<file path="config.mk">
export PLATFORM = asap7
export DESIGN_NAME = valid_pair_tracker_flat
export DESIGN_NICKNAME = d
export VERILOG_FILES = /design/src/rtl/valid_pair_pkg.sv /design/src/rtl/valid_pair_tracker_if.sv /design/src/rtl/pair_rec_fifo.sv /design/src/rtl/valid_pair_tracker.sv /design/src/flat_wrapper.sv
export SDC_FILE = /design/constraint.sdc
export NUM_CORES = 1
export LEC_CHECK = 0
export BUFFER_PORTS_ARGS = -buffer_cell BUFx2_ASAP7_75t_R
export CORE_MARGIN = 1
export CORE_UTILIZATION = 60
export CORNER = TC
export CTS_CLUSTER_SIZE = 8
export DETAILED_ROUTE_END_ITERATION = 8
export PLACE_DENSITY = 0.81
export SYNTH_ARGS = -nofsm -noshare
export SYNTH_HDL_FRONTEND = slang
export SYNTH_HIERARCHICAL = 1
export SYNTH_MINIMUM_KEEP_SIZE = 0
export SYNTH_SLANG_ARGS = --single-unit
</file>
<file path="constraint.sdc">
# times in ps, capacitances in fF
create_clock -name clk -period 770 [get_ports clk]
set_input_delay 77 -clock clk [delete_from_list [all_inputs] [get_ports clk]]
set_output_delay 77 -clock clk [all_outputs]
set_load 5 [all_outputs]
</file>
<file path="src/rtl/valid_pair_pkg.sv">
// Shared types for the valid-strobe pair tracker: FSM states, pulse order codes
// and the record that is queued for each completed pair.
package valid_pair_pkg;

  localparam int REC_DATA_W     = 3;
  localparam int REC_CNT_W      = 5;
  localparam int DEF_FIFO_DEPTH = 4;
  localparam int DEF_MAX_GAP    = 16;

  typedef enum logic [1:0] {
    IDLE    = 2'd0,
    WAIT_V2 = 2'd1,
    WAIT_V1 = 2'd2
  } state_e;

  typedef enum logic [1:0] {
    ORD_V1   = 2'b01,
    ORD_V2   = 2'b10,
    ORD_BOTH = 2'b11
  } order_e;

  typedef struct packed {
    order_e                order;
    logic [REC_CNT_W-1:0]  gap;
    logic [REC_DATA_W-1:0] data;
    logic                  timeout;
  } pair_rec_t;

endpackage

</file>
<file path="src/rtl/valid_pair_tracker_if.sv">
// Strobe inputs and record-stream outputs of the pair tracker; the slave modport
// is the tracker's view, the master modport is the stimulus/consumer side.
interface valid_pair_tracker_if import valid_pair_pkg::*; #(
  parameter int DATA_W     = REC_DATA_W,
  parameter int CNT_W      = REC_CNT_W,
  parameter int FIFO_DEPTH = DEF_FIFO_DEPTH
) ();

  localparam int CNT_BITS = $clog2(FIFO_DEPTH) + 1;

  logic                valid1_i;
  logic                valid2_i;
  logic [DATA_W-1:0]   data_i;
  logic                rec_valid_o;
  logic                rec_ready_i;
  logic [1:0]          rec_order_o;
  logic [CNT_W-1:0]    rec_gap_o;
  logic [DATA_W-1:0]   rec_data_o;
  logic                rec_timeout_o;
  logic                overflow_o;
  logic [CNT_BITS-1:0] fifo_count_o;

  modport slave (
    input  valid1_i, valid2_i, data_i, rec_ready_i,
    output rec_valid_o, rec_order_o, rec_gap_o, rec_data_o, rec_timeout_o,
           overflow_o, fifo_count_o
  );

  modport master (
    output valid1_i, valid2_i, data_i, rec_ready_i,
    input  rec_valid_o, rec_order_o, rec_gap_o, rec_data_o, rec_timeout_o,
           overflow_o, fifo_count_o
  );

endinterface

</file>
<file path="src/rtl/pair_rec_fifo.sv">
// Synchronous FIFO of pair records; a push into a full FIFO is accepted only when
// a pop frees the head slot in the same cycle.
module pair_rec_fifo import valid_pair_pkg::*; #(
  parameter int DEPTH = DEF_FIFO_DEPTH
) (
  input  logic                     clk,
  input  logic                     rst_n,
  input  logic                     push,
  input  pair_rec_t                push_rec,
  input  logic                     pop,
  output logic                     full,
  output logic                     empty,
  output logic [$clog2(DEPTH):0]   count,
  output pair_rec_t                head
);

  localparam int AW = $clog2(DEPTH);

  pair_rec_t         mem_q [DEPTH];
  pair_rec_t         mem_d [DEPTH];
  logic [AW-1:0]     wr_ptr_q, wr_ptr_d;
  logic [AW-1:0]     rd_ptr_q, rd_ptr_d;
  logic [AW:0]       count_q, count_d;
  logic              accept;
  logic              pop_ok;

  assign full  = (count_q == (AW+1)'(DEPTH));
  assign empty = (count_q == '0);
  assign count = count_q;
  assign head  = mem_q[rd_ptr_q];

  always_comb begin
    pop_ok   = pop & ~empty;
    accept   = push & (~full | pop_ok);
    mem_d    = mem_q;
    wr_ptr_d = wr_ptr_q;
    rd_ptr_d = rd_ptr_q;
    count_d  = count_q;
    if (accept) begin
      mem_d[wr_ptr_q] = push_rec;
      wr_ptr_d        = wr_ptr_q + AW'(1);
    end
    if (pop_ok) rd_ptr_d = rd_ptr_q + AW'(1);
    case ({accept, pop_ok})
      2'b10:   count_d = count_q + (AW+1)'(1);
      2'b01:   count_d = count_q - (AW+1)'(1);
      default: count_d = count_q;
    endcase
  end

  always_ff @(posedge clk) begin
    if (!rst_n) begin
      wr_ptr_q <= '0;
      rd_ptr_q <= '0;
      count_q  <= '0;
    end else begin
      wr_ptr_q <= wr_ptr_d;
      rd_ptr_q <= rd_ptr_d;
      count_q  <= count_d;
    end
  end

  // Record storage is data only; occupancy tracking decides what is visible.
  always_ff @(posedge clk) begin
    mem_q <= mem_d;
  end

endmodule

</file>
<file path="src/rtl/valid_pair_tracker.sv">
// Pairs valid1/valid2 strobes, measures order and cycle gap, and queues one record
// per pair. Define VALID_PAIR_TIMEOUT_EN to close unpartnered pairs after MAX_GAP cycles.
module valid_pair_tracker import valid_pair_pkg::*; #(
  parameter int FIFO_DEPTH = DEF_FIFO_DEPTH
`ifdef VALID_PAIR_TIMEOUT_EN
  , parameter int MAX_GAP  = DEF_MAX_GAP
`endif
) (
  input  logic                 clk,
  input  logic                 rst_n,
  valid_pair_tracker_if.slave  bus
);

  localparam int DATA_W   = REC_DATA_W;
  localparam int CNT_W    = REC_CNT_W;
  localparam int CNT_BITS = $clog2(FIFO_DEPTH) + 1;

  state_e              state_q, state_d;
  logic [CNT_W-1:0]    gap_q, gap_d, gap_next;
  logic [DATA_W-1:0]   cap_q, cap_d;
  logic                overflow_q, overflow_d;
  logic                push, pop, full, empty;
  logic                v1, v2;
  pair_rec_t           push_rec, head;
  logic [CNT_BITS-1:0] count;

  function automatic logic [CNT_W-1:0] sat_inc(input logic [CNT_W-1:0] g);
    return (g == {CNT_W{1'b1}}) ? g : g + CNT_W'(1);
  endfunction

  always_comb begin
    v1       = bus.valid1_i;
    v2       = bus.valid2_i;
    gap_next = sat_inc(gap_q);
    state_d  = state_q;
    gap_d    = gap_next;
    cap_d    = cap_q;
    push     = 1'b0;
    push_rec = '{order: ORD_BOTH, gap: '0, data: bus.data_i, timeout: 1'b0};
    case (state_q)
      IDLE: begin
        gap_d = '0;
        if (v1 && v2) begin
          push = 1'b1;
        end else if (v1 || v2) begin
          cap_d   = bus.data_i;
          state_d = v1 ? WAIT_V2 : WAIT_V1;
        end
      end
      WAIT_V2, WAIT_V1: begin
        // "partner" closes the pair, "same" restarts it from the current cycle.
        if ((state_q == WAIT_V2) ? v2 : v1) begin
          push     = 1'b1;
          push_rec = '{order: (state_q == WAIT_V2) ? ORD_V1 : ORD_V2,
                       gap: gap_next, data: cap_q, timeout: 1'b0};
          if ((state_q == WAIT_V2) ? v1 : v2) begin
            cap_d = bus.data_i;
            gap_d = '0;
          end else begin
            state_d = IDLE;
          end
        end else if ((state_q == WAIT_V2) ? v1 : v2) begin
          cap_d = bus.data_i;
          gap_d = '0;
        end
`ifdef VALID_PAIR_TIMEOUT_EN
        else if (gap_next == CNT_W'(MAX_GAP)) begin
          push     = 1'b1;
          push_rec = '{order: (state_q == WAIT_V2) ? ORD_V1 : ORD_V2,
                       gap: gap_next, data: cap_q, timeout: 1'b1};
          state_d  = IDLE;
        end
`endif
      end
      default: state_d = IDLE;
    endcase
    overflow_d = overflow_q | (push & full & ~pop);
  end

  always_ff @(posedge clk) begin
    if (!rst_n) begin
      state_q    <= IDLE;
      overflow_q <= 1'b0;
    end else begin
      state_q    <= state_d;
      overflow_q <= overflow_d;
    end
  end

  // Gap and captured data are only meaningful in the wait states, entered from IDLE.
  always_ff @(posedge clk) begin
    gap_q <= gap_d;
    cap_q <= cap_d;
  end

  assign pop = ~empty & bus.rec_ready_i;

  pair_rec_fifo #(.DEPTH(FIFO_DEPTH)) u_fifo (
    .clk      (clk),
    .rst_n    (rst_n),
    .push     (push),
    .push_rec (push_rec),
    .pop      (pop),
    .full     (full),
    .empty    (empty),
    .count    (count),
    .head     (head)
  );

  assign bus.rec_valid_o   = ~empty;
  assign bus.rec_order_o   = empty ? 2'b00 : head.order;
  assign bus.rec_gap_o     = empty ? '0 : head.gap;
  assign bus.rec_data_o    = empty ? '0 : head.data;
  assign bus.rec_timeout_o = ~empty & head.timeout;
  assign bus.overflow_o    = overflow_q;
  assign bus.fifo_count_o  = count;

endmodule

</file>
<file path="src/flat_wrapper.sv">
// flat-port wrapper written by rule: the top's interface ports become plain ports
module valid_pair_tracker_flat import valid_pair_pkg::*;
#(
  parameter int FIFO_DEPTH = DEF_FIFO_DEPTH

)
  (clk, rst_n, bus_valid1_i, bus_valid2_i, bus_data_i, bus_rec_ready_i, bus_rec_valid_o, bus_rec_order_o, bus_rec_gap_o, bus_rec_data_o, bus_rec_timeout_o, bus_overflow_o, bus_fifo_count_o);
  valid_pair_tracker_if #(.FIFO_DEPTH(FIFO_DEPTH)) bus_i ();
  input  logic clk;
  input  logic rst_n;
  input wire logic [$bits(bus_i.valid1_i)-1:0] bus_valid1_i;
  input wire logic [$bits(bus_i.valid2_i)-1:0] bus_valid2_i;
  input wire logic [$bits(bus_i.data_i)-1:0] bus_data_i;
  input wire logic [$bits(bus_i.rec_ready_i)-1:0] bus_rec_ready_i;
  output wire logic [$bits(bus_i.rec_valid_o)-1:0] bus_rec_valid_o;
  output wire logic [$bits(bus_i.rec_order_o)-1:0] bus_rec_order_o;
  output wire logic [$bits(bus_i.rec_gap_o)-1:0] bus_rec_gap_o;
  output wire logic [$bits(bus_i.rec_data_o)-1:0] bus_rec_data_o;
  output wire logic [$bits(bus_i.rec_timeout_o)-1:0] bus_rec_timeout_o;
  output wire logic [$bits(bus_i.overflow_o)-1:0] bus_overflow_o;
  output wire logic [$bits(bus_i.fifo_count_o)-1:0] bus_fifo_count_o;
  assign bus_i.valid1_i = bus_valid1_i;
  assign bus_i.valid2_i = bus_valid2_i;
  assign bus_i.data_i = bus_data_i;
  assign bus_i.rec_ready_i = bus_rec_ready_i;
  assign bus_rec_valid_o = bus_i.rec_valid_o;
  assign bus_rec_order_o = bus_i.rec_order_o;
  assign bus_rec_gap_o = bus_i.rec_gap_o;
  assign bus_rec_data_o = bus_i.rec_data_o;
  assign bus_rec_timeout_o = bus_i.rec_timeout_o;
  assign bus_overflow_o = bus_i.overflow_o;
  assign bus_fifo_count_o = bus_i.fifo_count_o;
  valid_pair_tracker #(.FIFO_DEPTH(FIFO_DEPTH)) u_core (.clk(clk), .rst_n(rst_n), .bus(bus_i));
endmodule
</file>
== Yosys cells after proc, flatten, opt, wreduce, memory -nomap -nowiden ==
Index checks and enable logic that the tools add are counted.

* Bits in registers: 62
* Logic and storage cells: 96
* Output and inout port bits: 16

* Magnitude comparators: 3
* Add/sub/neg operators: 5
* Bitwise gates (word level): 13
* Muxes and demuxes: 31
* Reduce and logical (&&, ||, !) cells: 10
* Equal/unequal tests: 11

{| class="wikitable"
|+ Operators by type and width
! operator !! count
|-
| $mux 11 || 5
|-
| $bwmux 44 || 1
|-
| $bmux 11 s2 || 1
|-
| $demux 11 s2 || 1
|-
| $mux 5 || 3
|-
| $mux 2 || 7
|-
| $mux 3 || 4
|-
| $pmux 3 s2 || 2
|-
| $pmux 5 s2 || 1
|-
| $reduce_and 4->1 || 2
|-
| $and 1x1->1 || 6
|-
| $ge 3x3->1 const B || 2
|-
| $ne 2x1->1 const B || 3
|-
| $not 2->3 || 2
|-
| $add 5x1->5 const B || 1
|-
| $eq 5x5->1 const B || 1
|-
| $add 2x1->2 const B || 2
|-
| $eq 2x1->1 const B || 2
|-
| $eq 2x2->1 const B || 2
|-
| $mux 1 || 4
|-
| $ne 2x2->1 const B || 2
|-
| $pmux 2 s2 || 1
|-
| $reduce_bool 2->1 || 2
|-
| $add 3x1->3 const B || 1
|-
| 11 further kinds || 15
|}

== Logic depth before layout (Yosys ltp) ==
Gate-level depths: netlist of run 1.

* Depth in word-level cells: 8
* Gate-level depth with buffers: 11
* Mapped depth without buffers: 7

== Modules after synthesis ==
The synthesis of run 1 kept the hierarchy.

{| class="wikitable"
|+ Modules (own cells, without submodules)
! module !! cells each !! area an instance (sq um) !! instances
|-
| pair_rec_fifo || 299 || 36.567 || 1
|-
| valid_pair_tracker || 91 || 10.775 || 1
|}

== Least setup slack after synthesis of run 1 ==
No wires, ideal clock.

* Kind: register -> register
* Start: register u_core.u_fifo.count_q[2] (netlist: u_core/u_fifo/count[2])
* End: register u_core/u_fifo/mem_q[10] (netlist name)
* Data required time: 752.6 ps
* Stages on the path, launching flop included: 11
* Slack: 402.8 ps
* Clock period less this slack: 367.2 ps
* Data arrival time: 349.8 ps
* Cell sequence: DFFHQNx1 AND3x1 BUFx2 INVx1 BUFx2 AND2x2 INVx1 AND4x1 BUFx2 OR3x1 OA21x2

* Longest elaborated chain between the ends: 6

{| class="wikitable"
|+ Ends and longest elaborated chain
! element !! line !! source
|-
| start: declaration || pair_rec_fifo.sv:23 || <nowiki>logic [AW:0] count_q, count_d;</nowiki>
|-
| start signal: assignment || pair_rec_fifo.sv:59 || <nowiki>count_q <= count_d;</nowiki>
|-
| $logic_not 3->1 || pair_rec_fifo.sv:28 || <nowiki>assign empty = (count_q == '0);</nowiki>
|-
| named net u_core.empty || valid_pair_tracker.sv:22 || <nowiki>logic push, pop, full, empty;</nowiki>
|-
| $not 1->1 || n/a ||
|-
| named net bus_rec_valid_o || flat_wrapper.sv:15 || <nowiki>output wire logic [$bits(bus_i.rec_valid_o)-1:0] bus_rec_valid_o;</nowiki>
|-
| $and 1x1->1 || valid_pair_tracker.sv:96 || <nowiki>assign pop = ~empty & bus.rec_ready_i;</nowiki>
|-
| named net u_core.pop || valid_pair_tracker.sv:22 ||
|-
| $and 1x1->1 || pair_rec_fifo.sv:33 || <nowiki>pop_ok = pop & ~empty;</nowiki>
|-
| $or 1x1->1 || pair_rec_fifo.sv:34 || <nowiki>accept = push & (~full | pop_ok);</nowiki>
|-
| $and 1x1->1 || pair_rec_fifo.sv:34 ||
|-
| end signal: assignment || pair_rec_fifo.sv:65 || <nowiki>mem_q <= mem_d;</nowiki>
|-
| end: declaration || pair_rec_fifo.sv:19 || <nowiki>pair_rec_t mem_q [DEPTH];</nowiki>
|}

The timed path passes the listed nets, and every way through them passes these cells.
A chain may end at the register's enable or synchronous reset.

==> results.yml, run 1 <==
sta:
  skew_ps: 5.73
  period_share_pct: 56.9
  rsz0062_at_grt: "no"
  fin_crit_ps: 438
  relSlewSlack_pct: 33.5
  fin_setup_tns_ps: 0
  hold_viol: 0
  drv_slew: 0
  tightestPinTransition_ps: 213
  max_freq_mhz: 2280
  setup_violations: 0
clock_tree:
  post_cts_resized: 0
  post-cts-setup-buffers: 0
  cts_buffers: 9
  ctsHoldBuffers: 0
  clock_latency_ps: 61
  cts_num_sinks: 62
  tritoncts: "built"
  cts_root_buf: "BUFx2"
  h-tree-depth: 3
  cts.reportedPaths.clkPinSlew_ps: 32
  clockBufferDepth: 2
drt:
  dr_wl_m4_um: 61
  routedLengthm2_um: 331
  vias_per_cell: 6.72
  dr.pass1.iters: 3
  drtIter0Drc: 89
  m3_length_um: 385
  drt-total-wl_um: 798
  ant_nets: 0
  drc: 0
  wl_per_cell_um: 1.69
  vias: 3164
floorplanning:
  dieArea_sq_um: 118
  die_w_um: 10.9
  io_pins: 24
  start_util_pct: 61.9
  die-height_um: 10.9
  core_sq_um: 76.5
  core.rowCount: 32
power_and_ir_drop:
  ir_drop_uv: 1350
  power_density_nw_per_um2: 5530
  p_leak_uw: 0.0461
  power_uw: 278
logic_synthesis:
  synth.area.top_cells: "DFFHQNx1 (38%), AO21x1 (7.8%), AND3x1 (5.9%), INVx1 (4.6%), AO21x2 (4.3%)"
  yosysMostFrequentCell: "DFFHQNx1"
  yosysTopAreaCellShare_pct: 38.2
  avgSynthCellArea_sq_um: 0.121
  ys_ff_latch: 62
  synth_top_area_cell: "DFFHQNx1"
  synthArstFlopShare_pct: 0
  netlist_area_sq_um: 47.3
  yosys_warnings: 34
  synth_flop_cell: "DFFHQNx1"
  ys_top_cells_by_count: "DFFHQNx1 (62), INVx1 (50), AO21x1 (42)"
  netlist-cell-type-count: 37
  netlist_instances: 390
  synth_seq_area_share_pct: 38.2
placed_design:
  dp.cells: 455
  postPlaceCellArea_sq_um: 48.7
  gp_congestion: 0.549
  numPortBuffers: 23
  dp_hpwl_um: 557
critical_path:
  endpoint_kind: "primary output"
  crit_path_start_kind: "flop"
  required_ps: 693
  crit_type: "reg2out"
  critical_path_arrival_ps: 361
  cp_max_fo: 46
flow_run:
  cap_violations: 0
global_route:
  grt_pass1_wl_um: 1360
  grt_usage_pct: 8.60
  grt_pass1_vias: 3040
  grt_overflow: 0
  grt_max_degree: 47
finish:
  nets: 410
  syn_to_final_growth_pct: 6.31
  fillCellCount: 414
  drive_above_1_share_pct: 32.9
  fin_area_sq_um: 50.3
  final_cells: 471
  antenna_cells: 0
min_path:
  hp-class: "in2reg"
run_status:
  status: "completed"
-- cell usage in the layout (no fill, tap or decap), types with 3 or more instances in the layout --
cell / count
OA211x2: 14
BUFx2: 33
AO21x2: 20
TIELOx1: 4
OA21x2: 19
DFFHQNx1: 61
INVx1: 50
AND2x2: 22
AOI21x1: 14
BUFx10: 3
OAI21x1: 4
AO21x1: 42
NOR2x1: 20
AND3x1: 32
OR3x1: 21
NAND2x1: 16
-- where the power goes --
part	internal (uW)	switching (uW)	total [uW]
combinational	34.7	28.1	62.9
clock	34.3	34.4	68.7
sequential	132	14.6	147
-- critical path, cell delays in order (launching register included) --
cell      delay (ps)
DFFHQNx2         151
NOR2x1            39
AO21x1            29
AO21x1            23
AND2x2            21
BUFx2             27
-- per-stage QoR --
step,setup slack (ps),hold WS [ps],utilization [%]
2_1_floorplan,403,63.8,-
3_3_place_gp,357,65.3,63.6
3_5_place_dp,353,66.1,63.6
4_1_cts,336,35.1,65.8
5_1_grt,319,30.8,65.8
6_report,332,37.0,65.8
-- path summary, 6_finish.rpt --
kind,cells past startpoint,to,slack (ps),startpoint
setup reg to reg,7,u_core/u_fifo/mem_q[38],338,u_core/u_fifo/count[1]
hold / removal,2,u_core/cap_q[0],37,bus_data_i[0]
hold reg to reg,2,u_core/u_fifo/mem_q[39],65,u_core/u_fifo/mem_q[39]
setup / recovery,5,bus_rec_gap_o[3],332,u_core/u_fifo/rd_ptr_q[0]
-- layout make-up --
type	instances	area, sq um	share of cell area [%]
clock buffers	15	1.57	3.13
inverters	54	2.46	4.90
repair buffers	24	1.76	3.51
clock inverters	1	0.0729	0.145
flip-flops and latches	62	18.1	36.0
multi-input cells	247	24.3	48.3
tie cells	4	0.175	0.348
well taps	64	1.87	3.71
-- kinds of logic (layout without fill, tap and decap cells) --
| family | count (synthesis) | after routing | synth area share (%) |
|---|---|---|---|
| AO/OA/AOI/OAI | 118 | 118 | 25.6 |
| XOR/XNOR | 4 | 4 | 1.39 |
| adder cells (fa/ha/maj) | 2 | 2 | 0.554 |
| buffers and inverters | 80 | 94 | 10.3 |
| flip-flops | 62 | 62 | 38.2 |
| other | 1 | 4 | 0.0924 |
| AND/OR/NAND/NOR | 123 | 123 | 23.9 |
-- registers in the layout, summed over array words and instances (netlist names) --
| name | count |
|---|---|
| u_core/u_fifo/mem_q | 44 |
| u_core/gap_q | 5 |
| u_core/cap_q | 3 |
| u_core/u_fifo/count | 3 |
| u_core/state_q | 2 |
| u_core/u_fifo/rd_ptr_q | 2 |
| u_core/u_fifo/wr_ptr_q | 2 |
| u_core/bus.overflow_o | 1 |
-- routing by layer --
| layer | vias up | global-route usage [%] | share of wire (%) |
|---|---|---|---|
| M7 | - | 0 | 0 |
| M2 | 1677 | 20.4 | 41 |
| M5 | 0 | 2.85 | 2.5 |
| M3 | 150 | 16.8 | 48 |
| M1 | 1315 | - | - |
| M4 | 22 | 1.87 | 7.6 |
| M6 | 0 | 0 | 0 |
No activity file was read; power rests on OpenSTA's default activity.
==> inputs of run 2 (changes only) <==
CORE_UTILIZATION = 55   (was 60)
PLACE_DENSITY = 0.78   (was 0.81)
clock period = 400 ps   (was 770 ps; I/O delays follow)
==> run 2 against run 1 <==
Net effect:
- flip-flop and latch count is the same
- sequential power increased by 91%
- count of clock-buffer cells in the layout grew 1
- routed wire length increased by 1.5%
- register-to-register slack worse by 320 ps
- critical endpoint is now u_core/u_fifo/mem_q[2]
==> results.yml, run 2 (same netlist as run 1, synthesis figures left out) <==
power_and_ir_drop:
  power_frac_comb_pct: 22.2
  p_seq_share_pct: 50.7
  power_density_nw_per_um2: 10700
  ir_drop_uv: 3280
  power.switching_uw: 149
  p_leak_uw: 0.0485
  swShare_pct: 26.8
  power_uw: 555
  internal_power_uw: 406
  p_clk_share_pct: 27.1
sta:
  relSlewSlack_pct: 53.5
  tightestPinTransition_ps: 149
  skew_ps: 5.92
  fin_crit_ps: 377
  drv_slew: 0
  rsz0062_at_grt: "no"
  hold_slack_ps: 3.96
  fin_setup_tns_ps: 0
  max_freq_mhz: 2650
  hold_viol: 0
  setup_violations: 0
  period_share_pct: 94.3
placed_design:
  dp.cells: 466
  dp_hpwl_um: 572
  numPortBuffers: 23
  gp_congestion: 0.520
flow_run:
  cap_violations: 0
drt:
  drtIter0Drc: 86
  dr_wl_m4_um: 60
  dr.pass1.iters: 2
  vias_per_cell: 6.70
  m3_length_um: 393
  ant_nets: 0
  wl_per_cell_um: 1.67
  vias: 3244
  routedLengthm2_um: 336
  drt-total-wl_um: 810
  drc: 0
finish:
  drive_above_1_share_pct: 34.4
  syn_to_final_growth_pct: 8.99
  reg.largest.list: "u_core/u_fifo/mem_q: 44 flops, u_core/gap_q: 5 flops"
  nets: 419
  largest_reg_flops: 44
  layout_common_cells: "DFFHQNx1 (61), INVx1 (50), AO21x1 (42)"
  final_common_cell: "DFFHQNx1"
  final_cells: 484
  top_register: "u_core/u_fifo/mem_q"
  antenna_cells: 0
  fillCellCount: 467
critical_path:
  critical_path_arrival_ps: 435
  cp_max_fo: 13
  required_ps: 457
  crit_path_start_kind: "flop"
  endpoint_kind: "flop"
  crit_type: "reg2reg"
floorplanning:
  dieArea_sq_um: 127
  start_util_pct: 55.8
  die-height_um: 11.3
  core_sq_um: 84.8
  die_w_um: 11.3
  io_pins: 24
  core.rowCount: 34
clock_tree:
  cts_num_sinks: 62
  tritoncts: "built"
  cts.reportedPaths.clkPinSlew_ps: 33
  post-cts-setup-buffers: 0
  post_cts_resized: 0
  clockBufferDepth: 2
  ctsHoldBuffers: 2
  h-tree-depth: 3
  clock_latency_ps: 62
  cts_root_buf: "BUFx2"
  cts_buffers: 9
global_route:
  grt_overflow: 0
  grt_usage_pct: 8.50
  grt_pass1_wl_um: 1370
  grt_pass1_vias: 3016
  grt_max_degree: 47
run_status:
  status: "completed"
min_path:
  hp-class: "in2reg"
## run 2: cell types whose count changed in the layout (fill, tap and decap cells not counted)
cell	previous run	this run
BUFx3	1	6
BUFx2	33	35
BUFx6f	0	2
BUFx10	3	2
BUFx24	0	1
BUFx4f	2	3
INVx3	2	1
## run 2: path summary, 6_finish.rpt
| kind | startpoint | end | slack [ps] | cells after the start |
|---|---|---|---|---|
| worst max register to register | u_core/u_fifo/count[0] | u_core/u_fifo/mem_q[2] | 23 | 7 |
| worst min-delay path | rst_n | u_core/u_fifo/rd_ptr_q[0] | 4 | 2 |
| worst min register to register | u_core/u_fifo/mem_q[39] | u_core/u_fifo/mem_q[39] | 65 | 2 |
| worst max-delay path | u_core/u_fifo/count[0] | u_core/u_fifo/mem_q[2] | 23 | 7 |
## run 2: power by group through the flow
stage	clock [uW]	combinational [uW]	sequential (uW)
floorplan	0	113	287
global placement	0	121	289
detailed placement	0	122	290
CTS	151	123	281
global route	156	130	283
finish	150	123	281
## run 2: routing by layer
metal | global-route usage (%) | vias up | part of all wire [%]
M6 | 0 | 0 | 0
M4 | 2.10 | 21 | 7.4
M7 | 0 | - | 0
M1 | - | 1333 | -
M5 | 2.85 | 0 | 2.5
M3 | 16.7 | 167 | 49
M2 | 19.9 | 1723 | 41
## run 2: metrics by stage
| step | utilization [%] | area, sq um | setup slack [ps] |
|---|---|---|---|
| 4_1_cts | 60.9 | 51.6 | 28.9 |
| 3_3_place_gp | 58.4 | 49.5 | 39.5 |
| 3_5_place_dp | 58.4 | 49.5 | 32.8 |
| 5_1_grt | 60.9 | 51.6 | 10.1 |
| 2_1_floorplan | - | 47.5 | 32.8 |
| 6_report | 60.9 | 51.6 | 22.7 |
## run 2: layout make-up
type / instances / area, sq um / area share, %
clock buffers: 16 / 1.92 / 3.73
multi-input cells: 247 / 24.3 / 47.1
inverters: 54 / 2.46 / 4.78
flip-flops and latches: 62 / 18.1 / 35.1
repair buffers: 33 / 2.64 / 5.11
well taps: 68 / 1.98 / 3.84
tie cells: 4 / 0.175 / 0.339
## run 2: critical path, cell delays in order, from the launching register on
cell,delay (ps)
DFFHQNx1,76
AND3x1,44
INVx1,16
AND2x2,30
INVx1,31
AND4x1,72
NOR2x1,60
OA21x2,40
==> inputs of run 3 (changes only) <==
CAP_MARGIN = 20   (was default)
CORE_UTILIZATION = 54   (was 55)
PLACE_DENSITY = default   (was 0.78)
PLACE_DENSITY_LB_ADDON = 0.1   (was default)
SYNTH_HIERARCHICAL = default   (was 1)
SYNTH_MINIMUM_KEEP_SIZE = default   (was 0)
==> run 3 against run 2 <==
Net effect:
- worst hold slack better by 2.3 ps
- register-to-register slack improved by 84 ps
- sequential share of layout area is 1.4 points higher
==> results.yml, run 3 <==
sta:
  max_freq_mhz: 2940
  hold_viol: 0
  fin_setup_tns_ps: 0
  skew_ps: 6.03
  rsz0062_at_grt: "no"
  setup_violations: 0
  drv_slew: 0
  tightestPinTransition_ps: 126
  period_share_pct: 85.0
  hold_slack_ps: 6.30
  relSlewSlack_pct: 60.5
  fin_crit_ps: 340
global_route:
  grt_pass1_vias: 2433
  grt_pass1_wl_um: 1090
  grt_max_degree: 43
  grt_overflow: 0
  grt_usage_pct: 7.50
power_and_ir_drop:
  power_uw: 604
  p_leak_uw: 0.0403
  ir_drop_uv: 2770
  power_density_nw_per_um2: 13000
clock_tree:
  cts_num_sinks: 58
  cts_root_buf: "BUFx2"
  cts.reportedPaths.clkPinSlew_ps: 33
  tritoncts: "built"
  post-cts-setup-buffers: 0
  cts_buffers: 9
  h-tree-depth: 3
  clock_latency_ps: 62
  clockBufferDepth: 2
logic_synthesis:
  synth_top_area_cell: "DFFHQNx1"
  yosys.area_share.simple_pct: 26.0
  ys_top_cells_by_count: "NAND2x1 (67), DFFHQNx1 (58), OA21x2 (54)"
  synth_xor_area_share_pct: 1.15
  synth.area.top_cells: "DFFHQNx1 (40%), NAND2x1 (14%), OA21x2 (13%), OA211x2 (5.8%), INVx1 (3.6%)"
  avgSynthCellArea_sq_um: 0.125
  syn_nets: 343
  ys_ff_latch: 58
  yosys_warnings: 1
  yosysMostFrequentCell: "NAND2x1"
  yosysTopAreaCellShare_pct: 40.3
  synthAdderAreaFrac_pct: 0.625
  netlist_area_sq_um: 42.0
  synthArstFlopShare_pct: 0
  synth_flop_cell: "DFFHQNx1"
  netlist-cell-type-count: 28
  synth_comb_area_leader: "simple AND/OR/NAND/NOR gates"
  synth_seq_area_share_pct: 40.3
  netlist_instances: 335
  synth-compound-area-share_pct: 23.5
placed_design:
  gp_congestion: 0.537
  numPortBuffers: 22
  dp_hpwl_um: 455
run_status:
  status: "completed"
critical_path:
  critPathTopFamily: "buffers and inverters"
  cp_num_buf_inv: 2
  r2r_start: "u_core.state_q[1]"
  crit_type: "reg2out"
  endpoint_kind: "primary output"
  worst-r2r-setup-slack_ps: 107
  crit_path_start_kind: "flop"
  r2r_end: "u_core.u_fifo.mem_q[16]"
  slowest_delay_ps: 61
  critical_path_arrival_ps: 300
  worst_path_max_delay_cell: "BUFx3"
  required_ps: 360
  crit_path_cell_trace: "BUFx3, NAND2x1, OA211x2, OA21x2, BUFx2"
  cp_max_fo: 42
  reg2regPathDepth: 6
min_path:
  hp-start: "rst_n"
  hp-class: "in2reg"
  holdPathEnd: "u_core.u_fifo.rd_ptr_q[1]"
  whs_path_depth: 2
finish:
  layout_common_cells: "NAND2x1 (67), DFFHQNx1 (58), OA21x2 (54)"
  syn_to_final_growth_pct: 10.5
  top_register: "u_core.u_fifo.mem_q"
  nets: 363
  final_common_cell: "NAND2x1"
  largest_reg_flops: 40
  antenna_cells: 0
  drive_above_1_share_pct: 40.8
  reg.largest.list: "u_core.u_fifo.mem_q: 40 flops, u_core.gap_q: 5 flops"
drt:
  routedLengthm2_um: 299
  wl_per_cell_um: 1.55
  drtIter0Drc: 52
  m3_length_um: 298
  ant_nets: 0
  drc: 0
  drt-total-wl_um: 659
  vias: 2751
  dr.pass1.iters: 3
  dr_wl_m4_um: 37
  vias_per_cell: 6.49
floorplanning:
  io_pins: 24
  start_util_pct: 55.5
  die_w_um: 10.8
  core.rowCount: 32
  core_sq_um: 75.6
  dieArea_sq_um: 117
  die-height_um: 10.8
flow_run:
  cap_violations: 0
## run 3: how the worst max path moves through the flow
stage,endpoint,slack (ps),cells past startpoint,start
floorplan,bus_rec_data_o[1],135,4,u_core.u_fifo.count[1]
global placement,u_core.u_fifo.mem_q[4],114,6,u_core.state_q[1]
detailed placement,u_core.u_fifo.mem_q[19],110,6,u_core.state_q[1]
CTS,bus_rec_order_o[1],62,5,u_core.u_fifo.rd_ptr_q[1]
global route,bus_rec_order_o[1],44,5,u_core.u_fifo.rd_ptr_q[1]
finish,bus_rec_order_o[1],60,5,u_core.u_fifo.rd_ptr_q[1]
## run 3: report_power, final
group | internal (uW) | switching [uW] | leakage [uW]
clock network | 92.1 | 64.1 | 0.00270
registers | 249 | 36.1 | 0.0131
logic | 95.8 | 67.6 | 0.0245
## run 3: metrics by stage
stage / util [%] / instances / worst slack (ps) / cell area [sq um]
floorplan: - / 335 / 135 / 42.0
detailed placement: 58.4 / 405 / 110 / 44.1
global placement: 58.4 / 405 / 114 / 44.1
finish: 61.4 / 424 / 59.9 / 46.4
global route: 61.4 / 424 / 44.4 / 46.4
CTS: 61.4 / 424 / 62.2 / 46.4
## run 3: area by class of cell
cell class,count,area [sq um]
clock buffers,15,1.98
clock inverters,1,0.0729
fillers,423,29.2
inverters,37,1.65
multi-input cells,217,21.5
flip-flops and latches,58,16.9
well taps,64,1.87
tie cells,1,0.0437
repair buffers,31,2.35
## run 3: per-layer routing
metal  up-vias  GRT usage, %  share of wire (%)
M5           0          3.26                3.6
M3          95          13.2                 45
M1        1156             -                  -
M7           -             0                  0
M6           0             0                  0
M2        1473          18.1                 45
M4          27          2.42                5.6
## run 3: cells by family (layout without fill, tap and decap cells)
| logic type | after synthesis | in the layout |
|---|---|---|
| buffers and inverters | 59 | 84 |
| AND/OR/NAND/NOR | 120 | 120 |
| XOR/XNOR | 3 | 3 |
| other | 1 | 1 |
| flip-flops | 58 | 58 |
| adder cells (fa/ha/maj) | 2 | 2 |
| AO/OA/AOI/OAI | 92 | 92 |
## run 3: timing repair
| item | CTS | global route |
|---|---|---|
| endpoints found under the hold margin | 3 | 0 |
| resized for setup | 0 | 0 |
| hold buffers | 3 | 0 |
